## src/rtl/keypad_if.sv

```systemverilog
// keypad_if
// Bundles the keypad-facing signals of the scanner into one connection.
//   sync_col   4  synchronized keypad columns, active-low (0 = key closed)
//   rows       4  keypad row drive, one-hot active-low
//   key_code   4  index of last accepted key = {row_idx, col_idx}
//   key_valid  1  one-clock strobe in the cycle key_code updates
//   key_held   1  high while an accepted key remains pressed
// Modports:
//   master  the scanner side (drives rows and key outputs, reads columns)
//   slave   the keypad/consumer side (drives columns, reads the rest)
interface keypad_if;
  logic [3:0] sync_col;
  logic [3:0] rows;
  logic [3:0] key_code;
  logic       key_valid;
  logic       key_held;

  modport master (
    input  sync_col,
    output rows,
    output key_code,
    output key_valid,
    output key_held
  );

  modport slave (
    output sync_col,
    input  rows,
    input  key_code,
    input  key_valid,
    input  key_held
  );
endinterface

```

## src/rtl/keypad_scanner.sv

```systemverilog
// keypad_scanner
// 4x4 matrix keypad scan and debounce state machine. Drives one row low at a
// time, watches the synchronized active-low columns, debounces both press and
// release, and reports each accepted press as a one-clock key_valid strobe
// carrying the raw {row, col} key index.
// Parameters:
//   SCAN_DIV         clocks each row is driven before advancing (>= 4)
//   DEBOUNCE_CYCLES  consecutive stable clocks needed to accept a press/release
// Ports:
//   clk    in  system clock
//   reset  in  synchronous, active-high reset
//   kp     keypad_if.master: sync_col in; rows, key_code, key_valid, key_held out
module keypad_scanner #(
  parameter int SCAN_DIV        = 1200,
  parameter int DEBOUNCE_CYCLES = 240000
) (
  input  logic       clk,
  input  logic       reset,
  keypad_if.master   kp
);

  localparam int DWELL_W = (SCAN_DIV > 1) ? $clog2(SCAN_DIV) : 1;
  localparam int DEB_W   = $clog2(DEBOUNCE_CYCLES + 1);

  localparam logic [DWELL_W-1:0] DWELL_LAST = DWELL_W'(SCAN_DIV - 1);
  localparam logic [DEB_W-1:0]   DEB_LAST   = DEB_W'(DEBOUNCE_CYCLES - 1);

  typedef enum logic [1:0] {
    SCAN,
    DEBOUNCE,
    HELD,
    RELEASE
  } state_t;

  state_t             state;
  logic [1:0]         row_idx;
  logic [1:0]         col_idx;
  logic [DWELL_W-1:0] dwell;
  logic [DEB_W-1:0]   deb;
  logic [3:0]         rows_q;
  logic [3:0]         key_code_q;
  logic               key_valid_q;
  logic               key_held_q;

  logic [1:0]         next_row;
  logic               watched_col;
  logic [1:0]         lowest_col;

  // Active-low one-hot row pattern for a given row index.
  function automatic logic [3:0] row_drive(input logic [1:0] idx);
    return ~(4'b0001 << idx);
  endfunction

  // The next row to scan wraps naturally from 3 back to 0 in two bits. Only
  // the column that triggered the press is followed once a key is latched,
  // and the lowest-numbered closed column wins when several share a row.
  always_comb begin
    next_row    = row_idx + 2'd1;
    watched_col = kp.sync_col[col_idx];
    lowest_col  = 2'd0;
    if (!kp.sync_col[0])      lowest_col = 2'd0;
    else if (!kp.sync_col[1]) lowest_col = 2'd1;
    else if (!kp.sync_col[2]) lowest_col = 2'd2;
    else                      lowest_col = 2'd3;
  end

  // Single registered state machine. Every transition that leaves or
  // re-enters a state clears the counters, so neither counter ever needs to
  // saturate. The row drive register only moves together with row_idx, which
  // keeps rows frozen on the pressed row through DEBOUNCE/HELD/RELEASE.
  // key_valid defaults low every cycle so it can only ever be a single pulse.
  always_ff @(posedge clk) begin
    if (reset) begin
      state       <= SCAN;
      row_idx     <= 2'd0;
      col_idx     <= 2'd0;
      dwell       <= '0;
      deb         <= '0;
      rows_q      <= 4'b1110;
      key_code_q  <= 4'd0;
      key_valid_q <= 1'b0;
      key_held_q  <= 1'b0;
    end else begin
      key_valid_q <= 1'b0;
      case (state)
        SCAN: begin
          if (dwell == DWELL_LAST) begin
            dwell <= '0;
            deb   <= '0;
            if (kp.sync_col == 4'b1111) begin
              row_idx <= next_row;
              rows_q  <= row_drive(next_row);
            end else begin
              col_idx <= lowest_col;
              state   <= DEBOUNCE;
            end
          end else begin
            dwell <= dwell + 1'b1;
          end
        end

        DEBOUNCE: begin
          if (watched_col) begin
            state   <= SCAN;
            row_idx <= next_row;
            rows_q  <= row_drive(next_row);
            dwell   <= '0;
            deb     <= '0;
          end else if (deb == DEB_LAST) begin
            key_code_q  <= {row_idx, col_idx};
            key_valid_q <= 1'b1;
            key_held_q  <= 1'b1;
            state       <= HELD;
            deb         <= '0;
          end else begin
            deb <= deb + 1'b1;
          end
        end

        HELD: begin
          if (watched_col) begin
            state <= RELEASE;
            deb   <= '0;
          end
        end

        RELEASE: begin
          if (!watched_col) begin
            state <= HELD;
            deb   <= '0;
          end else if (deb == DEB_LAST) begin
            state      <= SCAN;
            key_held_q <= 1'b0;
            row_idx    <= next_row;
            rows_q     <= row_drive(next_row);
            dwell      <= '0;
            deb        <= '0;
          end else begin
            deb <= deb + 1'b1;
          end
        end

        default: begin
          state <= SCAN;
          dwell <= '0;
          deb   <= '0;
        end
      endcase
    end
  end

  // Registered outputs are presented straight onto the interface.
  assign kp.rows      = rows_q;
  assign kp.key_code  = key_code_q;
  assign kp.key_valid = key_valid_q;
  assign kp.key_held  = key_held_q;

endmodule
```

## src/flat_wrapper.sv

```systemverilog
// flat-port wrapper written by rule: the top's interface ports become plain ports
module keypad_scanner_flat 
#(
  parameter int SCAN_DIV        = 1200,
  parameter int DEBOUNCE_CYCLES = 240000
)
  (clk, reset, kp_sync_col, kp_rows, kp_key_code, kp_key_valid, kp_key_held);
  keypad_if kp_i ();
  input  logic clk;
  input  logic reset;
  input wire logic [$bits(kp_i.sync_col)-1:0] kp_sync_col;
  output wire logic [$bits(kp_i.rows)-1:0] kp_rows;
  output wire logic [$bits(kp_i.key_code)-1:0] kp_key_code;
  output wire logic [$bits(kp_i.key_valid)-1:0] kp_key_valid;
  output wire logic [$bits(kp_i.key_held)-1:0] kp_key_held;
  assign kp_i.sync_col = kp_sync_col;
  assign kp_rows = kp_i.rows;
  assign kp_key_code = kp_i.key_code;
  assign kp_key_valid = kp_i.key_valid;
  assign kp_key_held = kp_i.key_held;
  keypad_scanner #(.SCAN_DIV(SCAN_DIV), .DEBOUNCE_CYCLES(DEBOUNCE_CYCLES)) u_core (.clk(clk), .reset(reset), .kp(kp_i));
endmodule
```

## config.mk

```make
export PLATFORM = ihp-sg13g2
export DESIGN_NAME = keypad_scanner_flat
export DESIGN_NICKNAME = d
export VERILOG_FILES = /design/src/rtl/keypad_if.sv /design/src/rtl/keypad_scanner.sv /design/src/flat_wrapper.sv
export SDC_FILE = /design/constraint.sdc
export NUM_CORES = 1
export LEC_CHECK = 0
export BUFFER_PORTS_ARGS = -buffer_cell sg13g2_buf_2
export CORE_ASPECT_RATIO = 1.5
export CORE_MARGIN = 25
export CORE_UTILIZATION = 61
export DETAILED_ROUTE_END_ITERATION = 8
export PLACE_DENSITY = 0.84
export SLEW_MARGIN = 10
export SYNTH_ARGS = -nofsm -noshare
export SYNTH_HDL_FRONTEND = slang
export SYNTH_SLANG_ARGS = --single-unit
```

## constraint.sdc

```tcl
create_clock -name clk -period 1.56 [get_ports clk]
set_input_delay 0.234 -clock clk [delete_from_list [all_inputs] [get_ports clk]]
set_output_delay 0.234 -clock clk [all_outputs]
set_load 0.005 [all_outputs]
```

## Word-level counts from Yosys, hierarchy flattened

Index checks and enable logic that the tools add are counted.

| word-level totals | value |
|---|---|
| output and inout bits | 10 |
| word-level logic and storage cells | 88 |
| input bits | 6 |
| register bits after elaboration | 45 |

| operators by class | value |
|---|---|
| eq/ne operators | 17 |
| add/sub/neg operators | 3 |
| bitwise gates (word level) | 4 |
| shift operators | 1 |
| magnitude comparators | 1 |
| muxes and demuxes | 42 |
| reductions and logical operators | 11 |

Operator list:

| kind | number |
|---|---|
| $mux W18 | 5 |
| $pmux W18 S4 | 1 |
| $mux W11 | 4 |
| $pmux W11 S3 | 1 |
| $mux W2 | 14 |
| $mux W4 | 5 |
| $add A18 B1 Y18 const B | 1 |
| $eq A18 B18 Y1 const B | 1 |
| $ne A2 B1 Y1 const B | 7 |
| $pmux W4 S3 | 1 |
| $add A11 B1 Y11 const B | 1 |
| $eq A11 B11 Y1 const B | 1 |
| $reduce_and A5 Y1 | 2 |
| $pmux W2 S4 | 1 |
| $mux W1 | 7 |
| $pmux W2 S3 | 1 |
| $reduce_and A3 Y1 | 2 |
| $reduce_and A6 Y1 | 1 |
| $eq A2 B2 Y1 const B | 2 |
| $eq A4 B4 Y1 const B | 1 |
| $ne A2 B2 Y1 const B | 2 |
| $not A4 Y4 | 1 |
| $reduce_and A4 Y1 | 1 |
| $shl A1 B2 Y4 const A | 1 |
| other kinds (13) | 15 |

## Depth between registers and ports, before layout

Gate-level depths: netlist of run 1.

| logic depth | value |
|---|---|
| depth after elaboration | 6 |
| gate-level depth with buffers | 7 |
| gate-level depth less buffers | 5 |

## Worst setup path before layout of run 1

OpenSTA, ideal clock, no wires.

| timing path | value |
|---|---|
| kind | reg-to-reg |
| from | register u_core.dwell[1] |
| to | register u_core.rows_q[2], in the netlist u_core.kp.rows[2] |
| stages on the path, launching flop included | 7 |
| data arrival time | 1130 ps |
| buffers on the path | 1 |
| path slack | 308 ps |
| cells stage by stage | dfrbpq_1 > nand4_1 > nor3_2 > nand3_1 > a221oi_1 > buf_2 > mux2_1 |

| between the ends | value |
|---|---|
| word-level cells in the longest chain between the ends | 3 |

RTL lines:

| what | line | text |
|---|---|---|
| from (decl) | keypad_scanner.sv:38 | `logic [DWELL_W-1:0] dwell;` |
| from (signal assigned) | keypad_scanner.sv:98 | `dwell <= dwell + 1'b1;` |
| $eq A11 B11 Y1 | keypad_scanner.sv:87 | `if (dwell == DWELL_LAST) begin` |
| $ne A2 B1 Y1 (no source line) | - |  |
| $reduce_and A6 Y1 (no source line) | - |  |
| to (signal assigned) | keypad_scanner.sv:92 | `rows_q <= row_drive(next_row);` |
| to (signal assigned) | keypad_scanner.sv:106 | `rows_q <= row_drive(next_row);` |
| to (signal assigned) | keypad_scanner.sv:135 | `rows_q <= row_drive(next_row);` |
| to (decl) | keypad_scanner.sv:40 | `logic [3:0] rows_q;` |

Every way passes these cells.
A chain may end at the register's enable or synchronous reset.

## Worst setup path after layout of run 1

| timing path | value |
|---|---|
| from | register u_core.col_idx[0] |
| to | register u_core.deb[14] |

| between the ends | value |
|---|---|
| word-level cells in the longest chain between the ends | 4 |

RTL lines:

| what | line | text |
|---|---|---|
| from (decl) | keypad_scanner.sv:37 | `logic [1:0] col_idx;` |
| from (signal assigned) | keypad_scanner.sv:94 | `col_idx <= lowest_col;` |
| $bmux W1 S2 * | keypad_scanner.sv:59 | `watched_col = kp.sync_col[col_idx];` |
| $mux W1 (not written as such) * | keypad_scanner.sv:59 |  |
| $mux W18, or another cell as far along | keypad_scanner.sv:128 | `if (!watched_col) begin` |
| $pmux W18 S4 or $reduce_and A2 Y1 (tied branches) | - |  |
| to (signal assigned) | keypad_scanner.sv:116 | `deb <= deb + 1'b1;` |
| to (signal assigned) | keypad_scanner.sv:139 | `deb <= deb + 1'b1;` |
| to (decl) | keypad_scanner.sv:39 | `logic [DEB_W-1:0] deb;` |

Mark *: on every way between the ends. The rest lies on a longest branch, timed or not. The select of a mux whose other input is x is not followed.

==> impl_metrics.tcl, run 1 <==
set metrics [dict create \
    fp.dieArea_mm2 0.0200 \
    cts_root_buffer "buf_4" \
    tightest_slew_ns 0.373 \
    place_area_mm2 0.00564 \
    grt_pass1_wl_mm 15.4 \
    critPathMaxFanout 7 \
    finish.instance_area_mm2 0.00580 \
    n_antenna_cell 0 \
    initialDrtViolationCount 180 \
    num_rows 29 \
    leakage_nw 162 \
    synthesis.area_mm2 0.00504 \
    hold_end "u_core.deb[17]$_SDFFE_PP0P_" \
    clk_pin_slew_ns 0.04 \
    layout.nets 428 \
    cts_resized 0 \
    startpoint_type "flop" \
    dp_hpwl_mm 7.35 \
    core-area_mm2 0.00805 \
    path_class "reg -> reg" \
    drv_fanout 0 \
    ys_types 31 \
    via_count 2705 \
    worstHoldPathType "in -> reg" \
    grt_overflow_total 0 \
    post-route-min-period_ns 1.42 \
    drv_slew 0 \
    synth_warnings 1 \
    place_inst 409 \
    nWellTaps 0 \
    io_buffers 15 \
    rr_startpoint "u_core.col_idx[0]$_SDFFE_PP0P_" \
    clock.fmax_ghz 0.705 \
    critPathCaptureType "flop" \
    setup_viol 0 \
    track_usage_pct 6.65 \
    grt_max_degree 9 \
    gp_congestion 0.473 \
    critPathArrivalTime_ns 1.51 \
    die_x_um 124 \
    dr.pass1.iters 5 \
    synth_flop_cell "dfrbpq_1" \
    fillCellCount 398 \
    reg2reg_depth 7 \
    syn_inst 332 \
    crit-reg2reg-capture "u_core.deb[14]$_SDFFE_PP0P_" \
    status "finished clean" \
    peakVddDrop_v 0.00426 \
    drive_gt1_share_pct 7.80 \
    clockBufferDepth 2 \
    synth_area_leader_cell "dfrbpq_1" \
    required_ns 1.65 \
    antenna_found_initial 0 \
    vias_per_cell 6.39 \
    cts_tree "built" \
    avgSynthCellArea_um2 15.2 \
    fin_setup_tns_ns 0 \
    rrSetupSlack_ns 0.14 \
    htree_num_levels 3 \
    fin_crit_sh_pct 90.9 \
    drc_errors 0 \
    io_pins 16 \
    area_growth_pct 15.0 \
    clock_sink_count 45 \
    powerDensity_mw_per_mm2 360 \
    fin_hold_ws_ns 0.177 \
    min_path_cells 2 \
    hold_viol 0 \
    fin_skew_ns 0.00590 \
    hp-start "reset" \
    clock_latency_ns 0.23 \
    final_antenna_net_count 0 \
    grt_pass1_vias 2535 \
    drt_wl_total_mm 9.40 \
    wire_per_inst_um 22.2 \
    cap_violations 0 \
    numCtsBuffers 9 \
    synth_top_cell_area_share_pct 43.7 \
    start_util_pct 62.6 \
    finalNonFillerCells 423 \
    ys_top_cells_by_area "dfrbpq_1 44%, a21oi_1 4.9%, nand3_1 4.9%" \
    maxSlewHeadroom_pct 85.1 \
    ys_seq_elements 45 \
    ys_seq_area_share_pct 43.7 \
    die_height_um 161 \
    rsz0062_at_grt "false" \
]
## final cells by class
| cell class | count | area [µm²] | share of cell area, % |
|---|---|---|---|
| Clock buffer | 9 | 131 | 2.25 |
| Sequential cell | 45 | 2200 | 38.0 |
| Timing Repair Buffer | 53 | 432 | 7.45 |
| Multi-Input combinational cell | 255 | 2620 | 45.2 |
| Tie cell | 45 | 327 | 5.63 |
| Clock inverter | 3 | 16.3 | 0.282 |
| Inverter | 13 | 70.8 | 1.22 |
## stage by stage
| stage | setup WS [ns] | total power, mW | utilization [%] |
|---|---|---|---|
| 5_1_grt | 0.00315 | 2.15 | 72.0 |
| 3_5_place_dp | 0.113 | 1.63 | 70.0 |
| 3_3_place_gp | 0.157 | 1.63 | 70.0 |
| 4_1_cts | 0.131 | 2.09 | 71.9 |
| 2_1_floorplan | 0.308 | 1.61 | - |
| 6_report | 0.142 | 2.09 | 72.0 |
## where the power goes
| part | internal [mW] | total, mW | switching (mW) |
|---|---|---|---|
| clock network | 0.218 | 0.473 | 0.255 |
| logic | 0.0160 | 0.0586 | 0.0425 |
| registers | 1.55 | 1.56 | 0.00545 |
| total | 1.78 | 2.09 | 0.303 |
## placed cells by master, fill, tap and decap left out, types with 8 or more instances in the layout
master    Yosys  routed
nand3_1      27      27
a21oi_1      27      27
inv_1        13      16
nor2b_1      10      10
a21o_1       10      10
o21ai_1      24      24
dfrbpq_1     45      45
buf_1        13      35
nand4_1      14      14
buf_4         0       9
nand2b_1      8       8
nand2_1      29      29
mux2_1       10      10
and4_1        9       9
tiehi         1      45
nor2_1       21      21
buf_2         5      17
nor3_1       16      16
## worst max-delay path, stage by stage (launching register included)
cell and delay (ns):
dfrbpq_1 0.22, mux4_1 0.33, xnor2_1 0.16, nor2_2 0.10, buf_1 0.17, buf_1 0.15
nand3_1 0.09, o21ai_1 0.07
## per-layer routing
layer	wire, µm	up-vias	GRT usage [%]
Metal3	3340	87	7.88
Metal1	-	1376	-
Metal4	469	0	0.186
Metal2	5590	1242	20.1
Metal5	0	-	0
## sequential cells by signal (all words and copies together), names as in the netlist
signal               cells
u_core.kp.key_code       4
u_core.col_idx           2
u_core.kp.key_valid      1
u_core.deb              18
u_core.state             2
u_core.row_idx           2
u_core.kp.rows           4
u_core.kp.key_held       1
u_core.dwell            11
## what timing repair did
action | 4_1_cts | 5_1_grt
setup buffers | 0 | 2
hold buffers | 0 | 0
endpoints found under the hold margin | 0 | 0
endpoints found under the setup margin | 0 | 2
## how the worst max path moves through the flow
stage                                   startpoint                              to  slack [ns]  cells after the start
floorplan             u_core.dwell[1]$_SDFFE_PP0P_  u_core.kp.rows[2]$_SDFFE_PP1P_        0.31                      6
global placement                    kp_sync_col[2]     u_core.deb[14]$_SDFFE_PP0P_        0.16                      8
detailed placement                  kp_sync_col[2]     u_core.deb[14]$_SDFFE_PP0P_        0.11                      8
CTS                     u_core.deb[0]$_SDFFE_PP0P_  u_core.row_idx[0]$_SDFFE_PP0P_        0.13                      6
global route            u_core.deb[0]$_SDFFE_PP0P_     u_core.deb[14]$_SDFFE_PP0P_       0.003                      6
finish              u_core.col_idx[0]$_SDFFE_PP0P_     u_core.deb[14]$_SDFFE_PP0P_        0.14                      7
## cells by family after synthesis
group	Yosys count	synth area share (%)
simple gates	172	32.9
buf+inv	31	4.18
flops	45	43.7
mux	11	4.36
compound gates	70	14.1
xor+xnor	2	0.576
other cells	1	0.144
## synth_stat cells (all sizes together) (8+ instances only)
cell / n
nand4: 14
inv: 13
mux2: 10
nand2b: 8
nand2: 29
nor3: 17
a21o: 10
nor2b: 10
a21oi: 27
dfrbpq: 45
buf: 18
and4: 9
nand3: 27
nor2: 24
o21ai: 24
(Power assumes the default switching activity.)
==> run 2, diff against run 1 <==
Settings changed: PLACE_DENSITY 0.84 to 0.8.
==> run 2 against run 1 <==
Effect of this change:
- clock skew is essentially flat
- sequential share of layout area shrank 0.15 points
- register-to-register slack lost 0.02 ns
- sequential cell count is the same
- global-route usage shrank 0.11 points
- maximum frequency shrank 1.2%
==> impl_metrics.tcl, run 2 (synthesis gave the netlist of run 1 again) <==
set metrics [dict create \
    crit_path_start "u_core.deb[13]$_SDFFE_PP0P_" \
    grt_overflow_total 0 \
    rrSetupSlack_ns 0.12 \
    critPathMaxFanout 6 \
    clock_latency_ns 0.23 \
    start_util_pct 62.6 \
    largest_reg_flops 18 \
    largestRegisters "u_core.deb (18), u_core.dwell (11)" \
    setup_viol 0 \
    via_count 2701 \
    multi_input_area_mm2 0.00262 \
    endpoint "u_core.kp.rows[0]$_SDFFE_PP0P_" \
    post-route-min-period_ns 1.44 \
    drc_errors 0 \
    cap_violations 0 \
    final_cell_mix "45 x dfrbpq_1, 45 x tiehi, 35 x buf_1" \
    powerDensity_mw_per_mm2 359 \
    gp_congestion 0.477 \
    drv_slew 0 \
    clk_pin_slew_ns 0.05 \
    numCtsBuffers 9 \
    place_inst 411 \
    reg2reg_depth 6 \
    finalNonFillerCells 425 \
    dp_hpwl_mm 7.32 \
    clock.fmax_ghz 0.697 \
    drv_fanout 0 \
    worstHoldPathType "in -> reg" \
    initialDrtViolationCount 153 \
    top_register "u_core.deb" \
    nWellTaps 0 \
    area_growth_pct 15.5 \
    fin_hold_ws_ns 0.177 \
    startpoint_type "flop" \
    wl_metal4_um 703 \
    regArea_mm2 0.00220 \
    fin_setup_tns_ns 0 \
    crit-reg2reg-capture "u_core.kp.rows[0]$_SDFFE_PP0P_" \
    antenna_found_initial 0 \
    fp.dieArea_mm2 0.0200 \
    wire_per_inst_um 21.8 \
    drive_gt1_share_pct 8.24 \
    clockBufferDepth 2 \
    tightest_slew_ns 0.343 \
    maxSlewHeadroom_pct 86.3 \
    final_antenna_net_count 0 \
    peakVddDrop_v 0.00713 \
    critPathArrivalTime_ns 1.55 \
    postCtsHoldBufs 0 \
    fin_crit_sh_pct 92.0 \
    grt_pass1_wl_mm 15.1 \
    clock_sink_count 45 \
    core-area_mm2 0.00805 \
    n_antenna_cell 0 \
    grt_max_degree 9 \
    rsz0062_at_grt "false" \
    fin_skew_ns 0.00635 \
    rr_startpoint "u_core.deb[13]$_SDFFE_PP0P_" \
    die_x_um 124 \
    status "finished clean" \
    place_area_mm2 0.00565 \
    cts_tree "built" \
    drt_wl_total_mm 9.27 \
    dp_slack_ns 0.0898 \
    vias_per_cell 6.36 \
    required_ns 1.68 \
    critPathCaptureType "flop" \
    num_rows 29 \
    track_usage_pct 6.55 \
    htree_num_levels 3 \
    io_buffers 15 \
    cts_root_buffer "buf_4" \
    die_height_um 161 \
    hold_viol 0 \
    layout.nets 430 \
    dr.pass1.iters 5 \
    grt_pass1_vias 2524 \
    leakage_nw 161 \
    finish.instance_area_mm2 0.00582 \
    cts_resized 0 \
    metal2Wirelength_mm 5.39 \
    fillCellCount 386 \
    dr_wl_metal3_mm 3.16 \
    layout_setup_ws_ns 0.125 \
    io_pins 16 \
    path_class "reg -> reg" \
]
==> run 2: changes by cell type in the layout (fill, tap and decap cells not counted) <==
cell,before,now
buf_2,17,18
buf_4,9,10
==> run 2: layer usage <==
layer   track usage, %  vias up  part of all wire (%)
Metal5               0        -                 0.065
Metal4           0.232        6                   7.6
Metal3            7.87      131                    34
Metal2            19.6     1178                    58
Metal1               -     1386                     -
==> run 2: timing repair <==
action                                  in CTS  in global routing
endpoints found under the hold margin        0                  0
setup buffers                                0                  2
endpoints found under the setup margin       0                 10
==> run 2: per-stage QoR <==
stage	util (%)	power (mW)
after floorplan	-	1.61
after global placement	70.2	1.63
after detailed placement	70.2	1.63
after CTS	72.1	2.10
after global routing	72.3	2.15
final	72.3	2.09
==> run 2: layout make-up <==
type | instances | share of cell area, %
Clock buffer | 9 | 2.24
Multi-Input combinational cell | 255 | 45.0
Inverter | 13 | 1.22
Tie cell | 45 | 5.61
Clock inverter | 3 | 0.280
Sequential cell | 45 | 37.9
Timing Repair Buffer | 55 | 7.82
==> run 2: worst max-delay path: stages, from the launching register on <==
cell and delay [ns]:
dfrbpq_1 0.23, nand2b_1 0.15, nor4_1 0.24, nand3_1 0.13, a221oi_1 0.19, buf_1 0.19, mux2_1 0.19
==> run 2: worst min-delay path by stage <==
| stage | from | endpoint | slack (ns) | depth (start not counted) |
|---|---|---|---|---|
| 6_report | reset | u_core.deb[4]$_SDFFE_PP0P_ | 0.18 | 2 |
| 2_1_floorplan | u_core.deb[14]$_SDFFE_PP0P_ | u_core.deb[14]$_SDFFE_PP0P_ | 0.28 | 2 |
| 3_5_place_dp | u_core.kp.key_code[0]$_SDFFE_PP0P_ | u_core.kp.key_code[0]$_SDFFE_PP0P_ | 0.31 | 2 |
| 3_3_place_gp | u_core.kp.key_code[1]$_SDFFE_PP0P_ | u_core.kp.key_code[1]$_SDFFE_PP0P_ | 0.30 | 2 |
| 5_1_grt | reset | u_core.deb[4]$_SDFFE_PP0P_ | 0.17 | 2 |
| 4_1_cts | reset | u_core.deb[4]$_SDFFE_PP0P_ | 0.16 | 2 |
==> run 2: power by group <==
part           internal, mW  switching (mW)  total [mW]
combinational        0.0172          0.0456      0.0628
clock                 0.218           0.257       0.475
sequential             1.55         0.00253        1.55
==> run 3, diff against run 2 <==
Settings changed: BUFFER_PORTS_ARGS -buffer_cell sg13g2_buf_2 to unset, CORE_UTILIZATION 61 to 63, DONT_BUFFER_PORTS set to 1.
==> run 3 against run 2 <==
Effect of this change:
- clock-buffer cell count stayed put
- combinational power is 31% lower
- wire length is 2.7% lower
- worst hold slack worse by 0.12 ns
- clock power hardly changed
- non-clock buffer count is 25 lower
- sequential share of layout area is 1.6 points higher
- global-route usage hardly changed
- sequential power hardly changed
- sequential cell count stayed put
==> impl_metrics.tcl, run 3 (synthesis gave the netlist of run 1 again) <==
set metrics [dict create \
    status "finished clean" \
    area_growth_pct 10.8 \
    clock.fmax_ghz 0.675 \
    antenna_found_initial 0 \
    htree_num_levels 3 \
    drv_fanout 0 \
    leakage_nw 147 \
    clk_pin_slew_ns 0.05 \
    setup_viol 0 \
    critPathCaptureType "flop" \
    nWellTaps 0 \
    drv_slew 0 \
    dp_hpwl_mm 6.89 \
    largestRegisters "u_core.deb (18), u_core.dwell (11)" \
    tightest_slew_ns 0.370 \
    finalNonFillerCells 400 \
    grt_overflow_total 0 \
    worstHoldPathType "in -> reg" \
    drc_errors 0 \
    final_cell_mix "45 x dfrbpq_1, 45 x tiehi, 30 x buf_1" \
    clock_latency_ns 0.23 \
    layout_setup_ws_ns 0.0780 \
    dp_slack_ns 0.120 \
    dr.pass1.iters 4 \
    cap_violations 0 \
    io_pins 16 \
    fin_setup_tns_ns 0 \
    drt_wl_total_mm 9.02 \
    post-route-min-period_ns 1.48 \
    wire_per_inst_um 22.5 \
    largest_reg_flops 18 \
    critPathArrivalTime_ns 1.59 \
    core-area_mm2 0.00767 \
    top_register "u_core.deb" \
    die_x_um 123 \
    cts_resized 0 \
    via_count 2612 \
    peakVddDrop_v 0.00523 \
    startpoint_type "flop" \
    initialDrtViolationCount 217 \
    maxSlewHeadroom_pct 85.3 \
    critPathMaxFanout 8 \
    die_height_um 160 \
    n_antenna_cell 0 \
    io_buffers 0 \
    fin_skew_ns 0.00655 \
    cts_root_buffer "buf_4" \
    finish.instance_area_mm2 0.00558 \
    required_ns 1.67 \
    grt_pass1_vias 2471 \
    layout.nets 405 \
    drive_gt1_share_pct 3.75 \
    rrSetupSlack_ns 0.08 \
    path_class "reg -> reg" \
    grt_pass1_wl_mm 15.0 \
    fp.dieArea_mm2 0.0196 \
    powerDensity_mw_per_mm2 371 \
    place_inst 386 \
    numCtsBuffers 9 \
    grt_max_degree 48 \
    gp_congestion 0.461 \
    place_area_mm2 0.00542 \
    clockBufferDepth 2 \
    fin_crit_sh_pct 95.0 \
    clock_sink_count 45 \
    num_rows 28 \
    cts_tree "built" \
    vias_per_cell 6.53 \
    start_util_pct 65.7 \
    hold_viol 0 \
    track_usage_pct 6.52 \
    final_antenna_net_count 0 \
]
run 3: per-stage QoR:
stage / power, mW / hold WS [ns] / util (%)
after floorplan: 1.61 / 0.279 / -
after global placement: 1.61 / 0.303 / 70.7
after detailed placement: 1.61 / 0.305 / 70.7
after CTS: 2.08 / 0.0627 / 72.6
after global routing: 2.12 / 0.0483 / 72.8
final: 2.07 / 0.0559 / 72.8
run 3: worst max-delay path, cell delays in order, from the launching register on:
cell and delay [ns]:
dfrbpq_1 0.21, mux4_1 0.33, a221oi_1 0.27, buf_1 0.22, buf_1 0.16, nand2_1 0.09
a21oi_1 0.09
run 3: routing by layer:
metal | wire length (µm) | GRT usage (%) | share of wire (%) | up-vias
Metal1 | - | - | - | 1332
Metal2 | 5400 | 18.9 | 60 | 1210
Metal3 | 3180 | 8.21 | 35 | 70
Metal4 | 437 | 0.324 | 4.8 | 0
Metal5 | 0 | 0 | 0 | -
run 3: timing repair:
action	in CTS	in global routing
setup buffers	0	2
hold buffers	0	0
endpoints found under the setup margin	0	1
run 3: final cells by class:
cell class	count	area [µm²]
repair buffers	30	218
inverters	13	70.8
flip-flops and latches	45	2200
multi-input cells	255	2620
clock inverters	3	16.3
tie cells	45	327
fillers	374	2090
clock buffers	9	131
run 3: path summary, 6_finish.rpt:
path	from	end	cells after the start
worst max-delay path	u_core.col_idx[0]$_SDFFE_PP0P_	u_core.deb[4]$_SDFFE_PP0P_	6
worst min-delay path	reset	u_core.deb[7]$_SDFFE_PP0P_	1
worst max register to register	u_core.col_idx[0]$_SDFFE_PP0P_	u_core.deb[4]$_SDFFE_PP0P_	6
worst min register to register	u_core.deb[14]$_SDFFE_PP0P_	u_core.deb[14]$_SDFFE_PP0P_	2
run 3: where the power goes:
group | total, mW | switching [mW] | internal [mW]
Sequential | 1.55 | 0.00245 | 1.55
Clock | 0.474 | 0.256 | 0.218
Combinational | 0.0432 | 0.0321 | 0.0111
Total | 2.07 | 0.291 | 1.78
